===== src/rtl/bigmem_fifo_ctrl.sv =====
// rtl/bigmem_fifo_ctrl.sv - ring-buffer FIFO initiator for the single-port sync-read sample memory
// Optional occupancy output `level` is built only when BIGMEM_FIFO_LEVEL_EN is defined.
module bigmem_fifo_ctrl #(
   parameter int                    ADDR_WIDTH = 23,
   parameter int                    DATA_WIDTH = 16,
   parameter int                    SIZE_LOG2  = 16,
   parameter logic [ADDR_WIDTH-1:0] BASE_ADDR  = '0
) (
   input  logic                  clk,
   input  logic                  reset_n,
   input  logic                  in_valid,
   output logic                  in_ready,
   input  logic [DATA_WIDTH-1:0] in_data,
   output logic                  out_valid,
   input  logic                  out_ready,
   output logic [DATA_WIDTH-1:0] out_data,
   output logic                  mem_we,
   output logic [ADDR_WIDTH-1:0] mem_addr,
   output logic [DATA_WIDTH-1:0] mem_din,
`ifdef BIGMEM_FIFO_LEVEL_EN
   output logic [SIZE_LOG2:0]    level,
`endif
   input  logic [DATA_WIDTH-1:0] mem_dout
);

   localparam logic [SIZE_LOG2:0] RING_WORDS = {1'b1, {SIZE_LOG2{1'b0}}};

   logic [SIZE_LOG2:0]    wr_ptr_q, wr_ptr_d;
   logic [SIZE_LOG2:0]    rd_ptr_q, rd_ptr_d;
   logic                  rd_pend_q, rd_pend_d;
   logic                  prio_q, prio_d;
   logic                  out_valid_q, out_valid_d;
   logic [DATA_WIDTH-1:0] out_data_q, out_data_d;

   logic [SIZE_LOG2:0]    fill;
   logic                  empty, full, rd_ok, in_ready_c, wr_issue, rd_issue;
   logic [SIZE_LOG2-1:0]  slot;

   always_comb begin
      fill       = wr_ptr_q - rd_ptr_q;
      empty      = (fill == '0);
      full       = (fill == RING_WORDS);
      rd_ok      = !empty && !rd_pend_q && (!out_valid_q || out_ready);
      // Write readiness never looks at in_valid, so the upstream handshake stays loop-free.
      in_ready_c = !full && (!rd_ok || !prio_q);
      wr_issue   = in_valid && in_ready_c;
      rd_issue   = rd_ok && !wr_issue;

      wr_ptr_d    = wr_ptr_q;
      rd_ptr_d    = rd_ptr_q;
      prio_d      = prio_q;
      rd_pend_d   = rd_issue;
      out_valid_d = out_valid_q;
      out_data_d  = out_data_q;

      if (wr_issue) begin
         wr_ptr_d = wr_ptr_q + 1'b1;
         prio_d   = 1'b1;
      end else if (rd_issue) begin
         rd_ptr_d = rd_ptr_q + 1'b1;
         prio_d   = 1'b0;
      end

      // A returning word refills the output register even while it is being popped.
      if (rd_pend_q) begin
         out_valid_d = 1'b1;
         out_data_d  = mem_dout;
      end else if (out_ready) begin
         out_valid_d = 1'b0;
      end

      slot     = wr_issue ? wr_ptr_q[SIZE_LOG2-1:0] : rd_ptr_q[SIZE_LOG2-1:0];
      mem_we   = wr_issue;
      mem_addr = BASE_ADDR | ADDR_WIDTH'(slot);
      mem_din  = in_data;
   end

   always_ff @(posedge clk or negedge reset_n) begin
      if (!reset_n) begin
         wr_ptr_q    <= '0;
         rd_ptr_q    <= '0;
         rd_pend_q   <= 1'b0;
         prio_q      <= 1'b0;
         out_valid_q <= 1'b0;
         out_data_q  <= '0;
      end else begin
         wr_ptr_q    <= wr_ptr_d;
         rd_ptr_q    <= rd_ptr_d;
         rd_pend_q   <= rd_pend_d;
         prio_q      <= prio_d;
         out_valid_q <= out_valid_d;
         out_data_q  <= out_data_d;
      end
   end

   assign in_ready  = in_ready_c;
   assign out_valid = out_valid_q;
   assign out_data  = out_data_q;

`ifdef BIGMEM_FIFO_LEVEL_EN
   logic [SIZE_LOG2:0] level_q, level_d;

   // Computed from next-state values so level matches the registers it describes.
   always_comb begin
      level_d = (wr_ptr_d - rd_ptr_d) + {{SIZE_LOG2{1'b0}}, rd_pend_d}
              + {{SIZE_LOG2{1'b0}}, out_valid_d};
   end

   always_ff @(posedge clk or negedge reset_n) begin
      if (!reset_n) level_q <= '0;
      else          level_q <= level_d;
   end

   assign level = level_q;
`endif

endmodule


===== config.mk =====
export PLATFORM = ihp-sg13g2
export DESIGN_NAME = bigmem_fifo_ctrl
export DESIGN_NICKNAME = d
export VERILOG_FILES = /design/src/rtl/bigmem_fifo_ctrl.sv
export SDC_FILE = /design/constraint.sdc
export NUM_CORES = 1
export LEC_CHECK = 0
export BUFFER_PORTS_ARGS = -buffer_cell sg13g2_buf_2
export CAP_MARGIN = 20
export CELL_PAD_IN_SITES_DETAIL_PLACEMENT = 0
export CELL_PAD_IN_SITES_GLOBAL_PLACEMENT = 2
export CORE_MARGIN = 25
export CORE_UTILIZATION = 35
export DETAILED_ROUTE_END_ITERATION = 10
export HOLD_SLACK_MARGIN = 0.15
export PLACE_DENSITY = 0.83
export SLEW_MARGIN = 20
export SYNTH_ARGS = -nofsm -noshare
export SYNTH_HDL_FRONTEND = slang
export SYNTH_SLANG_ARGS = --single-unit

===== constraint.sdc =====
create_clock -name clk -period 2.9 [get_ports clk]
set_input_delay 0.58 -clock clk [delete_from_list [all_inputs] [get_ports clk]]
set_output_delay 0.58 -clock clk [all_outputs]
set_load 0.01 [all_outputs]

==> results of run 1 <==
cells in the final DEF, fill, tap and decap left out, types with 12 or more instances in the layout:
| master | instances |
|---|---|
| nor2_1 | 20 |
| buf_1 | 44 |
| xor2_1 | 12 |
| nand2b_1 | 26 |
| mux2_1 | 27 |
| nand2_1 | 32 |
| xnor2_1 | 30 |
| o21ai_1 | 26 |
| buf_2 | 56 |
| dfrbpq_1 | 44 |
| buf_4 | 12 |
| nor3_1 | 12 |
| inv_1 | 17 |
| nor2b_1 | 15 |
worst register-to-register path: cells and delay by family, from the launching register on:
kind                   cells  stage delay [ns]
flip-flops                 1             0.20
buffers and inverters      6             0.65
XOR/XNOR                   1             0.12
multiplexers               2             0.38
AND/OR/NAND/NOR            3             0.58
AO/OA/AOI/OAI              4             0.46
how the worst min path moves through the flow:
| stage | endpoint | slack [ns] | cells past startpoint |
|---|---|---|---|
| floorplan | rd_ptr_q[16] | 0.26 | 1 |
| global placement | rd_ptr_q[16] | 0.28 | 1 |
| detailed placement | rd_ptr_q[16] | 0.28 | 1 |
| CTS | rd_ptr_q[16] | 0.30 | 1 |
| global route | rd_ptr_q[5] | 0.32 | 1 |
| finish | rd_ptr_q[16] | 0.29 | 1 |
logic make-up after synthesis:
kind of cell,after synthesis
AO/OA/AOI/OAI,48
XOR/XNOR,42
buffers and inverters,58
flip-flops,53
multiplexers,28
AND/OR/NAND/NOR,162
other,1
stage by stage:
| stage | TNS [ns] | hold slack, ns | total power [uW] | worst slack [ns] |
|---|---|---|---|---|
| floorplan | 0 | 0.264 | 2070 | 0.329 |
| global placement | 0 | 0.278 | 2370 | 0.107 |
| detailed placement | 0 | 0.283 | 2380 | 0.0767 |
| CTS | -0.000941 | 0.300 | 2710 | -0.000941 |
| global route | -1.95 | 0.316 | 2890 | -0.135 |
| finish | 0 | 0.294 | 2720 | 0.00820 |
layer usage:
layer	routed length, um	global-route usage
Metal4	242	0.000134
Metal3	5670	0.0826
Metal2	6670	0.124
Metal5	4	0
final cells by class:
class | instances | area share
multi-input combinational | 280 | 0.449
sequential | 53 | 0.377
inverter | 16 | 0.0131
timing repair buffer | 105 | 0.133
tie | 7 | 0.00734
clock buffer | 9 | 0.0189
clock inverter | 3 | 0.00236
where the power goes:
| part | internal (uW) | switching (uW) |
|---|---|---|
| Combinational | 499 | 488 |
| Sequential | 1330 | 121 |
| Clock | 118 | 164 |
| Total | 1950 | 773 |
what timing repair did:
action                                  CTS  global route
hold buffers                              0             0
setup buffers                             7            11
endpoints found under the setup margin   17            18
pin swaps                                 6             5
gates resized for setup                  14            10
flip-flops by register name (all words and copies together), names as in the netlist:
register,cells
rd_pend_q,1
out_data,16
rd_ptr_q,17
wr_ptr_q,17
prio_q,1
out_valid,1
synthesized netlist by cell type, drive strengths merged:
cell type,n,area share
a21o,2,0.0041
a21oi,8,0.012
a221oi,8,0.019
a22oi,4,0.0070
and2,8,0.012
and4,4,0.0094
buf,42,0.064
dfrbpq,53,0.42
inv,16,0.015
mux2,28,0.082
nand2,33,0.039
nand2b,26,0.038
nand3,9,0.013
nand3b,3,0.0062
nand4,9,0.016
nor2,20,0.023
nor2b,17,0.026
nor3,12,0.018
nor4,10,0.019
o21ai,26,0.038
or2,6,0.0088
or3,1,0.0021
or4,4,0.0094
tielo,1,0.0012
xnor2,30,0.070
xor2,12,0.028
==> results.rst, run 1 <==
.. list-table::
   :header-rows: 1

   * - Metric
     - Value
   * - Peak supply drop
     - 3.16 mV
   * - Filler cells
     - 1105
   * - Depth of the worst register-to-register path
     - 16
   * - Multi-input logic area
     - 3110 um2
   * - Setup CP Type
     - reg2out
   * - Count of max-cap constraint violations
     - 0
   * - Achievable clock frequency
     - 346 MHz
   * - Number of max-fanout violations in the final report
     - 0
   * - Routed vias
     - 2895
   * - Average wire per cell in the routed design
     - 26.6 um
   * - # clock sinks
     - 53
   * - DRC errors left
     - 0
   * - Post-route fraction of the period consumed by the critical path
     - 0.997
   * - Sequential element share of the synthesized area
     - 0.420
   * - Final Instance Count excl. Fillers
     - 473
   * - Routed Antenna Nets
     - 0
   * - Reg area
     - 2610 um2
   * - DRT Pass-1 Iters
     - 4
   * - Largest fanout of any net on the critical path
     - 8
   * - Critical Path Start Type
     - register
   * - Cell count after synthesis
     - 392
   * - Horiz. Die Dim
     - 183 um
   * - Synthesis-to-finish area growth
     - 12.0%
   * - Via count of the first global-routing pass
     - 3004
   * - Final hold violation count
     - 0
   * - Tightest Pin Transition
     - 0.333 ns
   * - PD cells
     - 393 nW/um2
   * - Share of the core filled with cells
     - 0.408
   * - CTS Root Buffer Type
     - buf_4
   * - Total Routed Length
     - 12600 um
   * - Min Tclk post-route
     - 2.89 ns
   * - Origin of the worst setup path
     - rd_ptr_q[2]
   * - Delay of the slowest critical-path stage
     - 0.24 ns
   * - FF-to-FF End
     - rd_ptr_q[3]
   * - CTS buffer count
     - 9
   * - Post-route standard cell area excluding fillers
     - 6930 um2
   * - Total placed cells including tap cells
     - 443
   * - Violation count after the first detailed-routing iteration
     - 153
   * - Height of the die
     - 183 um
   * - Number of standard-cell rows in the floorplan
     - 34
   * - Instance count on the critical path
     - 14
   * - Count of inserted antenna diode cells
     - 0
   * - First-pass GRT wire length
     - 19500 um
   * - Ordered list of cells on the worst path
     - inv_2, a221oi_1, buf_2, buf_1, a221oi_1, or4_1, a21o_1, a21oi_1, mux2_1, and4_1, mux2_2, buf_4, mux2_1, buf_2
   * - Max Root-Sink Buffers
     - 2
   * - Area post-placement
     - 6560 um2
   * - RSZ-0062 raised after global routing
     - yes
   * - Final RePlAce weighted congestion
     - 0.527
   * - Cell family with the largest share of critical-path delay
     - multiplexers
   * - Largest family of logic cells by synthesized area
     - simple AND/OR/NAND/NOR gates
   * - Syn Std Cell Area
     - 6180 um2
   * - Post-detail-place hpwl
     - 9800 um
   * - Reg-to-reg setup timing slack
     - 0.36 ns
   * - Total track usage
     - 0.0505
   * - Die area
     - 33500 um2
   * - Worst reg2reg path startpoint
     - rd_ptr_q[2]
   * - Quantity of I/O buffers inserted on ports
     - 54
   * - Post-synthesis sequential element count
     - 53
   * - Complex-gate fraction of the synthesized area
     - 0.0798
   * - Required time reported for the critical path endpoint
     - 2.32 ns
   * - Top Ports
     - 94
   * - Initial standard-cell utilization of the core
     - 0.364
   * - Pins over their slew limit
     - 0
   * - Outcome
     - finished clean
   * - Critical Path AT
     - 2.31 ns
   * - Number of well-tap cells placed
     - 0
   * - Unique cell type count in the Yosys netlist
     - 34
   * - Cell with the biggest individual delay on the critical path
     - or4_1
   * - HP Class
     - reg2reg
   * - Number of vias per cell after detailed routing
     - 6.12
   * - Clock insertion delay at the later pin of the skew report
     - 0.24 ns
   * - Final setup vio count
     - 0
   * - Synthesized-area fraction occupied by xor and xnor cells
     - 0.0986
   * - Count of buffer and inverter cells on the critical path
     - 5
   * - TritonCTS clock tree
     - done
   * - Global-route congestion overflow total
     - 0
   * - Beginning of the worst hold path
     - rd_ptr_q[16]
   * - Synthesized-area fraction occupied by and/or/nand/nor cells
     - 0.239
   * - Critical path destination
     - mem_addr[12]
   * - Multiplexer area fraction after synthesis
     - 0.0825
   * - Core area
     - 17000 um2
   * - Synthesis Warnings
     - 1
   * - Clock H-tree levels
     - 3
   * - Worst Clk Skew
     - 0.00467 ns
   * - Share of cells above drive strength 1
     - 0.184
   * - Largest net degree at the start of global routing
     - 9
   * - Leakage power figure
     - 0.650 uW
   * - Final net count
     - 508
   * - Clock input transition at the sequential cells of the worst setup and hold paths
     - 0.05 ns
   * - Number of antenna violations at the first check in global routing
     - 0
   * - Per-instance average area after synthesis
     - 15.8 um2
   * - Slew HR
     - 0.867
   * - Endpoint type of the worst setup path
     - output pin
(Power assumes the default switching activity.)
==> run 2: changes to the inputs <==
--- a/config.mk
+++ b/config.mk
@@ -5,15 +5,17 @@
 export SDC_FILE = /design/constraint.sdc
 export NUM_CORES = 1
 export LEC_CHECK = 0
+export ABC_AREA = 1
 export BUFFER_PORTS_ARGS = -buffer_cell sg13g2_buf_2
 export CAP_MARGIN = 20
 export CELL_PAD_IN_SITES_DETAIL_PLACEMENT = 0
 export CELL_PAD_IN_SITES_GLOBAL_PLACEMENT = 2
 export CORE_MARGIN = 25
-export CORE_UTILIZATION = 35
+export CORE_UTILIZATION = 34
+export CTS_CLUSTER_DIAMETER = 60
 export DETAILED_ROUTE_END_ITERATION = 10
 export HOLD_SLACK_MARGIN = 0.15
-export PLACE_DENSITY = 0.83
+export PLACE_DENSITY = 0.82
 export SLEW_MARGIN = 20
 export SYNTH_ARGS = -nofsm -noshare
 export SYNTH_HDL_FRONTEND = slang
==> run 2 against run 1 <==
  * Sequential share of layout area is 3.8 points lower
  * Setup slack improved by 0.0092 ns
  * Non-clock buffer count grew 15
  * Combinational power is 90% higher
  * Critical path type unchanged
  * Critical endpoint is now mem_addr[0]
  * Highest routed layer is now Metal4
==> results.rst, run 2 <==
.. list-table::
   :header-rows: 1

   * - Metric
     - Value
   * - Outcome
     - finished clean (unchanged)
   * - Per-instance average area after synthesis
     - 14.1 um2 (was 15.8 um2)
   * - Routed Antenna Nets
     - 0 (unchanged)
   * - Metal3 Usage GRT
     - 0.0845 (was 0.0826)
   * - Via count of the first global-routing pass
     - 3266 (was 3004)
   * - Depth of the worst register-to-register path
     - 29 (was 16)
   * - TritonCTS clock tree
     - done (unchanged)
   * - Setup CP Type
     - reg2out (unchanged)
   * - Height of the die
     - 191 um (was 183 um)
   * - Cell with the biggest individual delay on the critical path
     - dfrbpq_2 (was or4_1)
   * - Synthesis Warnings
     - 1 (unchanged)
   * - Number of well-tap cells placed
     - 0 (unchanged)
   * - Count of inserted antenna diode cells
     - 0 (unchanged)
   * - Required time reported for the critical path endpoint
     - 2.32 ns (about the same)
   * - Clock insertion delay at the later pin of the skew report
     - 0.18 ns (was 0.24 ns)
   * - Top Ports
     - 94 (unchanged)
   * - HP Class
     - reg2reg (unchanged)
   * - Critical Path AT
     - 2.30 ns (was 2.31 ns)
   * - Global routing usage on Metal4
     - 0.000612 (was 0.000134)
   * - Pins over their slew limit
     - 0 (unchanged)
   * - Top-area cell type share of the netlist area
     - 0.386 (was 0.420)
   * - Worst Clk Skew
     - 0.00570 ns (was 0.00467 ns)
   * - Post-route fraction of the period consumed by the critical path
     - 0.994 (was 0.997)
   * - Clock input transition at the sequential cells of the worst setup and hold paths
     - 0.03 ns (was 0.05 ns)
   * - Endpoint type of the worst setup path
     - output pin (unchanged)
   * - Capture endpoint of the worst hold path
     - prio_q (was rd_ptr_q[16])
   * - PD cells
     - 498 nW/um2 (was 393 nW/um2)
   * - Top cells by area, synth
     - dfrbpq_1, nand2_1, xnor2_1 (was dfrbpq_1, mux2_1, xnor2_1)
   * - Final-layout setup total negative slack
     - 0 ns (unchanged)
   * - Post-route standard cell area excluding fillers
     - 7690 um2 (was 6930 um2)
   * - Most frequent cells after synthesis
     - nand2_1, dfrbpq_1, inv_1, xnor2_1 (was dfrbpq_1, buf_1, nand2_1, xnor2_1, mux2_1)
   * - Delay of the slowest critical-path stage
     - 0.21 ns (was 0.24 ns)
   * - Peak supply drop
     - 6.28 mV (was 3.16 mV)
   * - Cell count after synthesis
     - 478 (was 392)
   * - Slew HR
     - 0.896 (was 0.867)
   * - Average wire per cell in the routed design
     - 22.3 um (was 26.6 um)
   * - Critical Path Start Type
     - register (unchanged)
   * - Global route hottest layer
     - Metal2 (unchanged)
   * - Max Root-Sink Buffers
     - 2 (unchanged)
   * - Largest fanout of any net on the critical path
     - 6 (was 8)
   * - Min Tclk post-route
     - 2.88 ns (was 2.89 ns)
   * - Number of max-fanout violations in the final report
     - 0 (unchanged)
   * - Quantity of I/O buffers inserted on ports
     - 54 (unchanged)
   * - Violation count after the first detailed-routing iteration
     - 141 (was 153)
   * - Tightest Pin Transition
     - 0.260 ns (was 0.333 ns)
   * - Metal2 Resource Use GR
     - 0.106 (was 0.124)
   * - Global-route congestion overflow total
     - 0 (unchanged)
   * - Achievable clock frequency
     - 347 MHz (was 346 MHz)
   * - Final RePlAce weighted congestion
     - 0.567 (was 0.527)
   * - Main synth FF type
     - dfrbpq_1 (unchanged)
   * - Post-detail-place hpwl
     - 9830 um (was 9800 um)
   * - CTS buffer count
     - 9 (unchanged)
   * - Most frequent cell on the critical path
     - nand2_2
   * - Leakage power figure
     - 0.749 uW (was 0.650 uW)
   * - Beginning of the worst hold path
     - prio_q (was rd_ptr_q[16])
   * - CTS Root Buffer Type
     - buf_8 (was buf_4)
   * - Final hold violation count
     - 0 (unchanged)
   * - DRT Pass-1 Iters
     - 4 (unchanged)
   * - Horiz. Die Dim
     - 191 um (was 183 um)
   * - Count of max-cap constraint violations
     - 0 (unchanged)
   * - Most common cell after layout, fill and taps aside
     - nand2_1 (was buf_2)
   * - Share of cells above drive strength 1
     - 0.248 (was 0.184)
   * - Initial standard-cell utilization of the core
     - 0.353 (was 0.364)
   * - Synthesis-to-finish area growth
     - 14.3% (was 12.0%)
   * - RSZ-0062 raised after global routing
     - yes (unchanged)
   * - FF-to-FF End
     - rd_ptr_q[1] (was rd_ptr_q[3])
   * - Reg-to-reg setup timing slack
     - 0.45 ns (was 0.36 ns)
   * - Most frequent cells in the layout
     - nand2_1, buf_2, buf_1 (was buf_2, dfrbpq_1, buf_1)
   * - Library cell with the highest instance count after synthesis
     - nand2_1 (was dfrbpq_1)
   * - Final setup vio count
     - 0 (unchanged)
   * - Total placed cells including tap cells
     - 522 (was 443)
   * - Syn Std Cell Area
     - 6730 um2 (was 6180 um2)
   * - Worst reg2reg path startpoint
     - wr_ptr_q[1] (was rd_ptr_q[2])
   * - Largest net degree at the start of global routing
     - 9 (unchanged)
   * - Die area
     - 36400 um2 (was 33500 um2)
   * - Overall power
     - 3830 uW (was 2720 uW)
   * - Total Routed Length
     - 12600 um (about the same)
   * - CTS hold repair buffers
     - 0 (unchanged)
   * - Core area
     - 19100 um2 (was 17000 um2)
   * - First-pass GRT wire length
     - 20000 um (was 19500 um)
   * - DRC errors left
     - 0 (unchanged)
   * - Cells on Worst Hold Path
     - 2 (was 1)
   * - Final Instance Count excl. Fillers
     - 564 (was 473)
   * - Sequential element share of the synthesized area
     - 0.386 (was 0.420)
   * - Routed vias
     - 3092 (was 2895)
   * - Number of vias per cell after detailed routing
     - 5.48 (was 6.12)
   * - Unique cell type count in the Yosys netlist
     - 24 (was 34)
   * - Synth area leader
     - dfrbpq_1 (unchanged)
   * - # clock sinks
     - 53 (unchanged)
   * - Clock H-tree levels
     - 3 (unchanged)
   * - Number of antenna violations at the first check in global routing
     - 0 (unchanged)
   * - Post-synthesis sequential element count
     - 53 (unchanged)
   * - Total track usage
     - 0.0472 (was 0.0505)
   * - Area post-placement
     - 6900 um2 (was 6560 um2)
   * - Final net count
     - 599 (was 508)
   * - Number of standard-cell rows in the floorplan
     - 36 (was 34)
run 2: how the worst max path moves through the flow:
stage                      startpoint      endpoint  depth (start not counted)
final                     wr_ptr_q[1]   mem_addr[0]                         27
after global routing      wr_ptr_q[1]   mem_addr[3]                         27
after CTS                 rd_ptr_q[3]   mem_addr[8]                         25
after detailed placement  rd_ptr_q[0]   mem_addr[8]                         26
after global placement    wr_ptr_q[3]  mem_addr[15]                         25
after floorplan           wr_ptr_q[3]  mem_addr[10]                         25
run 2: through the flow:
stage | setup slack (ns) | utilization | hold slack [ns]
after floorplan | 0.438 | - | 0.277
after global placement | 0.0960 | 0.362 | 0.290
after detailed placement | 0.0933 | 0.362 | 0.293
after CTS | 0.000512 | 0.382 | 0.303
after global routing | -0.207 | 0.403 | 0.318
final | 0.0174 | 0.403 | 0.303
run 2: what timing repair did:
| item | in CTS | in global routing |
|---|---|---|
| setup buffers | 15 | 15 |
| pin swaps | 6 | 11 |
| gates resized for setup | 13 | 33 |
| cloned | 0 | 0 |
| endpoints found under the setup margin | 16 | 17 |
run 2: cells by family after synthesis:
| kind of cell | count (synthesis) | share of synthesized area |
|---|---|---|
| AND/OR/NAND/NOR | 211 | 0.261 |
| buffers and inverters | 98 | 0.139 |
| AO/OA/AOI/OAI | 57 | 0.0792 |
| flip-flops | 53 | 0.386 |
| XOR/XNOR | 42 | 0.0906 |
| multiplexers | 16 | 0.0432 |
| other | 1 | 0.00108 |
run 2: layer usage:
layer | wire (um) | vias up
Metal3 | 6230 | 32
Metal1 | - | 1689
Metal5 | 0 | -
Metal2 | 6210 | 1371
Metal4 | 152 | 0
run 2: cell type report:
cell class	count	area, um2
Fill cell	1233	11400
Multi-Input combinational cell	326	3220
Sequential cell	53	2610
Timing Repair Buffer	120	1300
Inverter	46	278
Clock buffer	9	212
Tie cell	7	50.8
Clock inverter	3	16.3
run 2: report_power, final:
| part | internal, uW | switching [uW] |
|---|---|---|
| clock network | 232 | 185 |
| logic | 901 | 981 |
| registers | 1380 | 152 |
run 2: worst max-delay path, delay by kind of cell (launching register included):
kind            cells  cell delay [ns]
buf+inv             6             0.53
flops               1             0.21
simple gates       17             1.07
compound gates      4             0.29
==> run 3: changes to the inputs <==
--- a/config.mk
+++ b/config.mk
@@ -16,7 +16,7 @@
 export DETAILED_ROUTE_END_ITERATION = 10
 export HOLD_SLACK_MARGIN = 0.15
 export PLACE_DENSITY = 0.82
-export SLEW_MARGIN = 20
+export SETUP_SLACK_MARGIN = 0.05
 export SYNTH_ARGS = -nofsm -noshare
 export SYNTH_HDL_FRONTEND = slang
 export SYNTH_SLANG_ARGS = --single-unit
==> run 3 against run 2 <==
  * Critical path type unchanged
  * Die area stayed put
  * Clock skew is 0.00057 ns lower
  * Sequential share of layout area is 0.14 points higher
  * Fmax is essentially flat
  * Via count grew 1.4%
  * Combinational power about the same
  * Register-to-register slack improved by 0.02 ns
  * Hold slack hardly changed
  * Final cell count increased by 1.6%
  * Power grew 0.65%
  * Highest routed layer unchanged
  * Non-clock buffer count up 9
  * Routed wire length up 1.2%
==> results.rst, run 3 (synthesis results as in run 2) <==
.. list-table::
   :header-rows: 1

   * - Metric
     - Value
   * - Outcome
     - finished clean (unchanged)
   * - Top Ports
     - 94 (unchanged)
   * - Endpoint type of the worst setup path
     - output pin (unchanged)
   * - # clock sinks
     - 53 (unchanged)
   * - Number of antenna violations at the first check in global routing
     - 0 (unchanged)
   * - Initial standard-cell utilization of the core
     - 0.353 (unchanged)
   * - Post-detail-place hpwl
     - 9830 um (unchanged)
   * - Routed vias
     - 3135 (was 3092)
   * - Post-route standard cell area excluding fillers
     - 7670 um2 (was 7690 um2)
   * - Die area
     - 36400 um2 (unchanged)
   * - Largest net degree at the start of global routing
     - 9 (unchanged)
   * - Clock insertion delay at the later pin of the skew report
     - 0.18 ns (about the same)
   * - Violation count after the first detailed-routing iteration
     - 112 (was 141)
   * - Slew HR
     - 0.895 (was 0.896)
   * - Achievable clock frequency
     - 347 MHz (about the same)
   * - DRT Pass-1 Iters
     - 4 (unchanged)
   * - Peak supply drop
     - 6.56 mV (was 6.28 mV)
   * - Depth of the worst register-to-register path
     - 29 (unchanged)
   * - Filler cells
     - 1247 (was 1233)
   * - Largest fanout of any net on the critical path
     - 6 (unchanged)
   * - Sequential share of power
     - 0.397 (was 0.400)
   * - CTS buffer count
     - 9 (unchanged)
   * - Number of vias per cell after detailed routing
     - 5.47 (was 5.48)
   * - Origin of the worst setup path
     - rd_ptr_q[3] (was wr_ptr_q[1])
   * - Count of max-cap constraint violations
     - 0 (unchanged)
   * - Total track usage
     - 0.0484 (was 0.0472)
   * - Critical Path AT
     - 2.30 ns (about the same)
   * - Cell internal power dissipation
     - 2510 uW (about the same)
   * - Reg-to-reg setup timing slack
     - 0.47 ns (was 0.45 ns)
   * - Most common cell after layout, fill and taps aside
     - nand2_1 (unchanged)
   * - First-pass GRT wire length
     - 20600 um (was 20000 um)
   * - Via count of the first global-routing pass
     - 3325 (was 3266)
   * - Synthesis-to-finish area growth
     - 14.0% (was 14.3%)
   * - Leakage power figure
     - 0.747 uW (was 0.749 uW)
   * - Clock input transition at the sequential cells of the worst setup and hold paths
     - 0.03 ns (about the same)
   * - Critical Path Start Type
     - register (unchanged)
   * - PD cells
     - 503 nW/um2 (was 498 nW/um2)
   * - Fraction of power consumed by combinational cells
     - 0.495 (was 0.491)
   * - Final net count
     - 608 (was 599)
   * - Average wire per cell in the routed design
     - 22.2 um (was 22.3 um)
   * - Pins over their slew limit
     - 0 (unchanged)
   * - Worst reg2reg path startpoint
     - rd_ptr_q[3] (was wr_ptr_q[1])
   * - Min Tclk post-route
     - 2.88 ns (about the same)
   * - Number of well-tap cells placed
     - 0 (unchanged)
   * - Horiz. Die Dim
     - 191 um (unchanged)
   * - Net switching component of the power
     - 1340 uW (was 1320 uW)
   * - TritonCTS clock tree
     - done (unchanged)
   * - Clock H-tree levels
     - 3 (unchanged)
   * - Worst Clk Skew
     - 0.00514 ns (was 0.00570 ns)
   * - DRC errors left
     - 0 (unchanged)
   * - Total Routed Length
     - 12700 um (was 12600 um)
   * - Number of max-fanout violations in the final report
     - 0 (unchanged)
   * - Power share of the clock group
     - 0.108 (was 0.109)
   * - Area post-placement
     - 6900 um2 (unchanged)
   * - Sw Ratio
     - 0.348 (was 0.344)
   * - Core area
     - 19100 um2 (unchanged)
   * - Number of standard-cell rows in the floorplan
     - 36 (unchanged)
   * - CTS Root Buffer Type
     - buf_8 (unchanged)
   * - CTS hold repair buffers
     - 0 (unchanged)
   * - Required time reported for the critical path endpoint
     - 2.32 ns (about the same)
   * - Max Root-Sink Buffers
     - 2 (unchanged)
   * - Count of inserted antenna diode cells
     - 0 (unchanged)
   * - Height of the die
     - 191 um (unchanged)
   * - Global-route congestion overflow total
     - 0 (unchanged)
   * - Final setup vio count
     - 0 (unchanged)
   * - Critical path destination
     - mem_addr[0] (unchanged)
   * - Final Instance Count excl. Fillers
     - 573 (was 564)
   * - Post-route fraction of the period consumed by the critical path
     - 0.994 (about the same)
   * - Tightest Pin Transition
     - 0.263 ns (was 0.260 ns)
   * - Final RePlAce weighted congestion
     - 0.567 (unchanged)
   * - FF-to-FF End
     - rd_ptr_q[0] (was rd_ptr_q[1])
   * - Routed Antenna Nets
     - 0 (unchanged)
   * - RSZ-0062 raised after global routing
     - yes (unchanged)
   * - Final hold violation count
     - 0 (unchanged)
   * - Setup CP Type
     - reg2out (unchanged)
   * - Most frequent cells in the layout
     - nand2_1, buf_1, buf_2 (was nand2_1, buf_2, buf_1)
   * - Total placed cells including tap cells
     - 522 (unchanged)
   * - HP Class
     - reg2reg (unchanged)
   * - Quantity of I/O buffers inserted on ports
     - 54 (unchanged)
   * - Share of cells above drive strength 1
     - 0.250 (was 0.248)
[run 3: cell count changes in the layout (fill, tap and decap cells not counted), sizes merged]
cell  before  now
buf      129  138
[run 3: area by class of cell]
cell class | count | area [um2] | area share
multi-input cells | 326 | 3230 | 0.421
flip-flops and latches | 53 | 2610 | 0.341
inverters | 46 | 270 | 0.0353
clock buffers | 9 | 212 | 0.0277
repair buffers | 129 | 1280 | 0.166
clock inverters | 3 | 16.3 | 0.00213
tie cells | 7 | 50.8 | 0.00663
[run 3: critical path, cell delays in order, from the launching register on]
cell,delay (ns)
dfrbpq_2,0.20
xor2_1,0.11
buf_1,0.08
nor2_2,0.06
nand2_2,0.05
nand2_2,0.04
nand2_2,0.04
nand2_2,0.03
nand2_2,0.05
nand2_2,0.04
nand3_1,0.10
nand2_2,0.05
nand3_1,0.11
buf_1,0.10
nand2_1,0.04
nand2_1,0.06
a21oi_2,0.08
nand2_2,0.07
a21oi_2,0.07
nand2_2,0.06
nor2b_2,0.06
nand2_2,0.05
nand2_2,0.04
nand2_2,0.10
buf_8,0.11
buf_8,0.08
o21ai_1,0.11
buf_2,0.12
[run 3: worst min-delay path by stage]
stage | startpoint | end | cells after the start
after detailed placement | prio_q | prio_q | 2
after global placement | prio_q | prio_q | 2
after global routing | prio_q | prio_q | 2
final | prio_q | prio_q | 2
after floorplan | prio_q | prio_q | 2
after CTS | prio_q | prio_q | 2
[run 3: routing by layer]
metal,track usage,wire [um]
Metal5,0,0
Metal4,0.000612,78
Metal3,0.0846,6210
Metal2,0.111,6450
[run 3: repair_timing]
action | 4_1_cts | 5_1_grt
resized for setup | 26 | 17
pin swaps | 13 | 4
setup endpoints to repair | 17 | 17
setup buffers | 32 | 7
[run 3: metrics by stage]
stage / setup TNS [ns] / power, uW / setup slack, ns / utilization / hold WS (ns)
after global routing: -3.00 / 4140 / -0.204 / 0.402 / 0.318
after floorplan: 0 / 2810 / 0.438 / - / 0.277
after global placement: 0 / 3080 / 0.0960 / 0.362 / 0.290
after CTS: 0 / 3740 / 0.0354 / 0.392 / 0.303
final: 0 / 3860 / 0.0165 / 0.402 / 0.302
after detailed placement: 0 / 3100 / 0.0933 / 0.362 / 0.293
[run 3: power by group through the flow]
stage / registers (uW) / clock network, uW / logic [uW]
6_report: 1530 / 417 / 1910
3_5_place_dp: 1550 / 0 / 1540
5_1_grt: 1560 / 458 / 2120
3_3_place_gp: 1540 / 0 / 1540
4_1_cts: 1530 / 429 / 1770
2_1_floorplan: 1500 / 0 / 1310
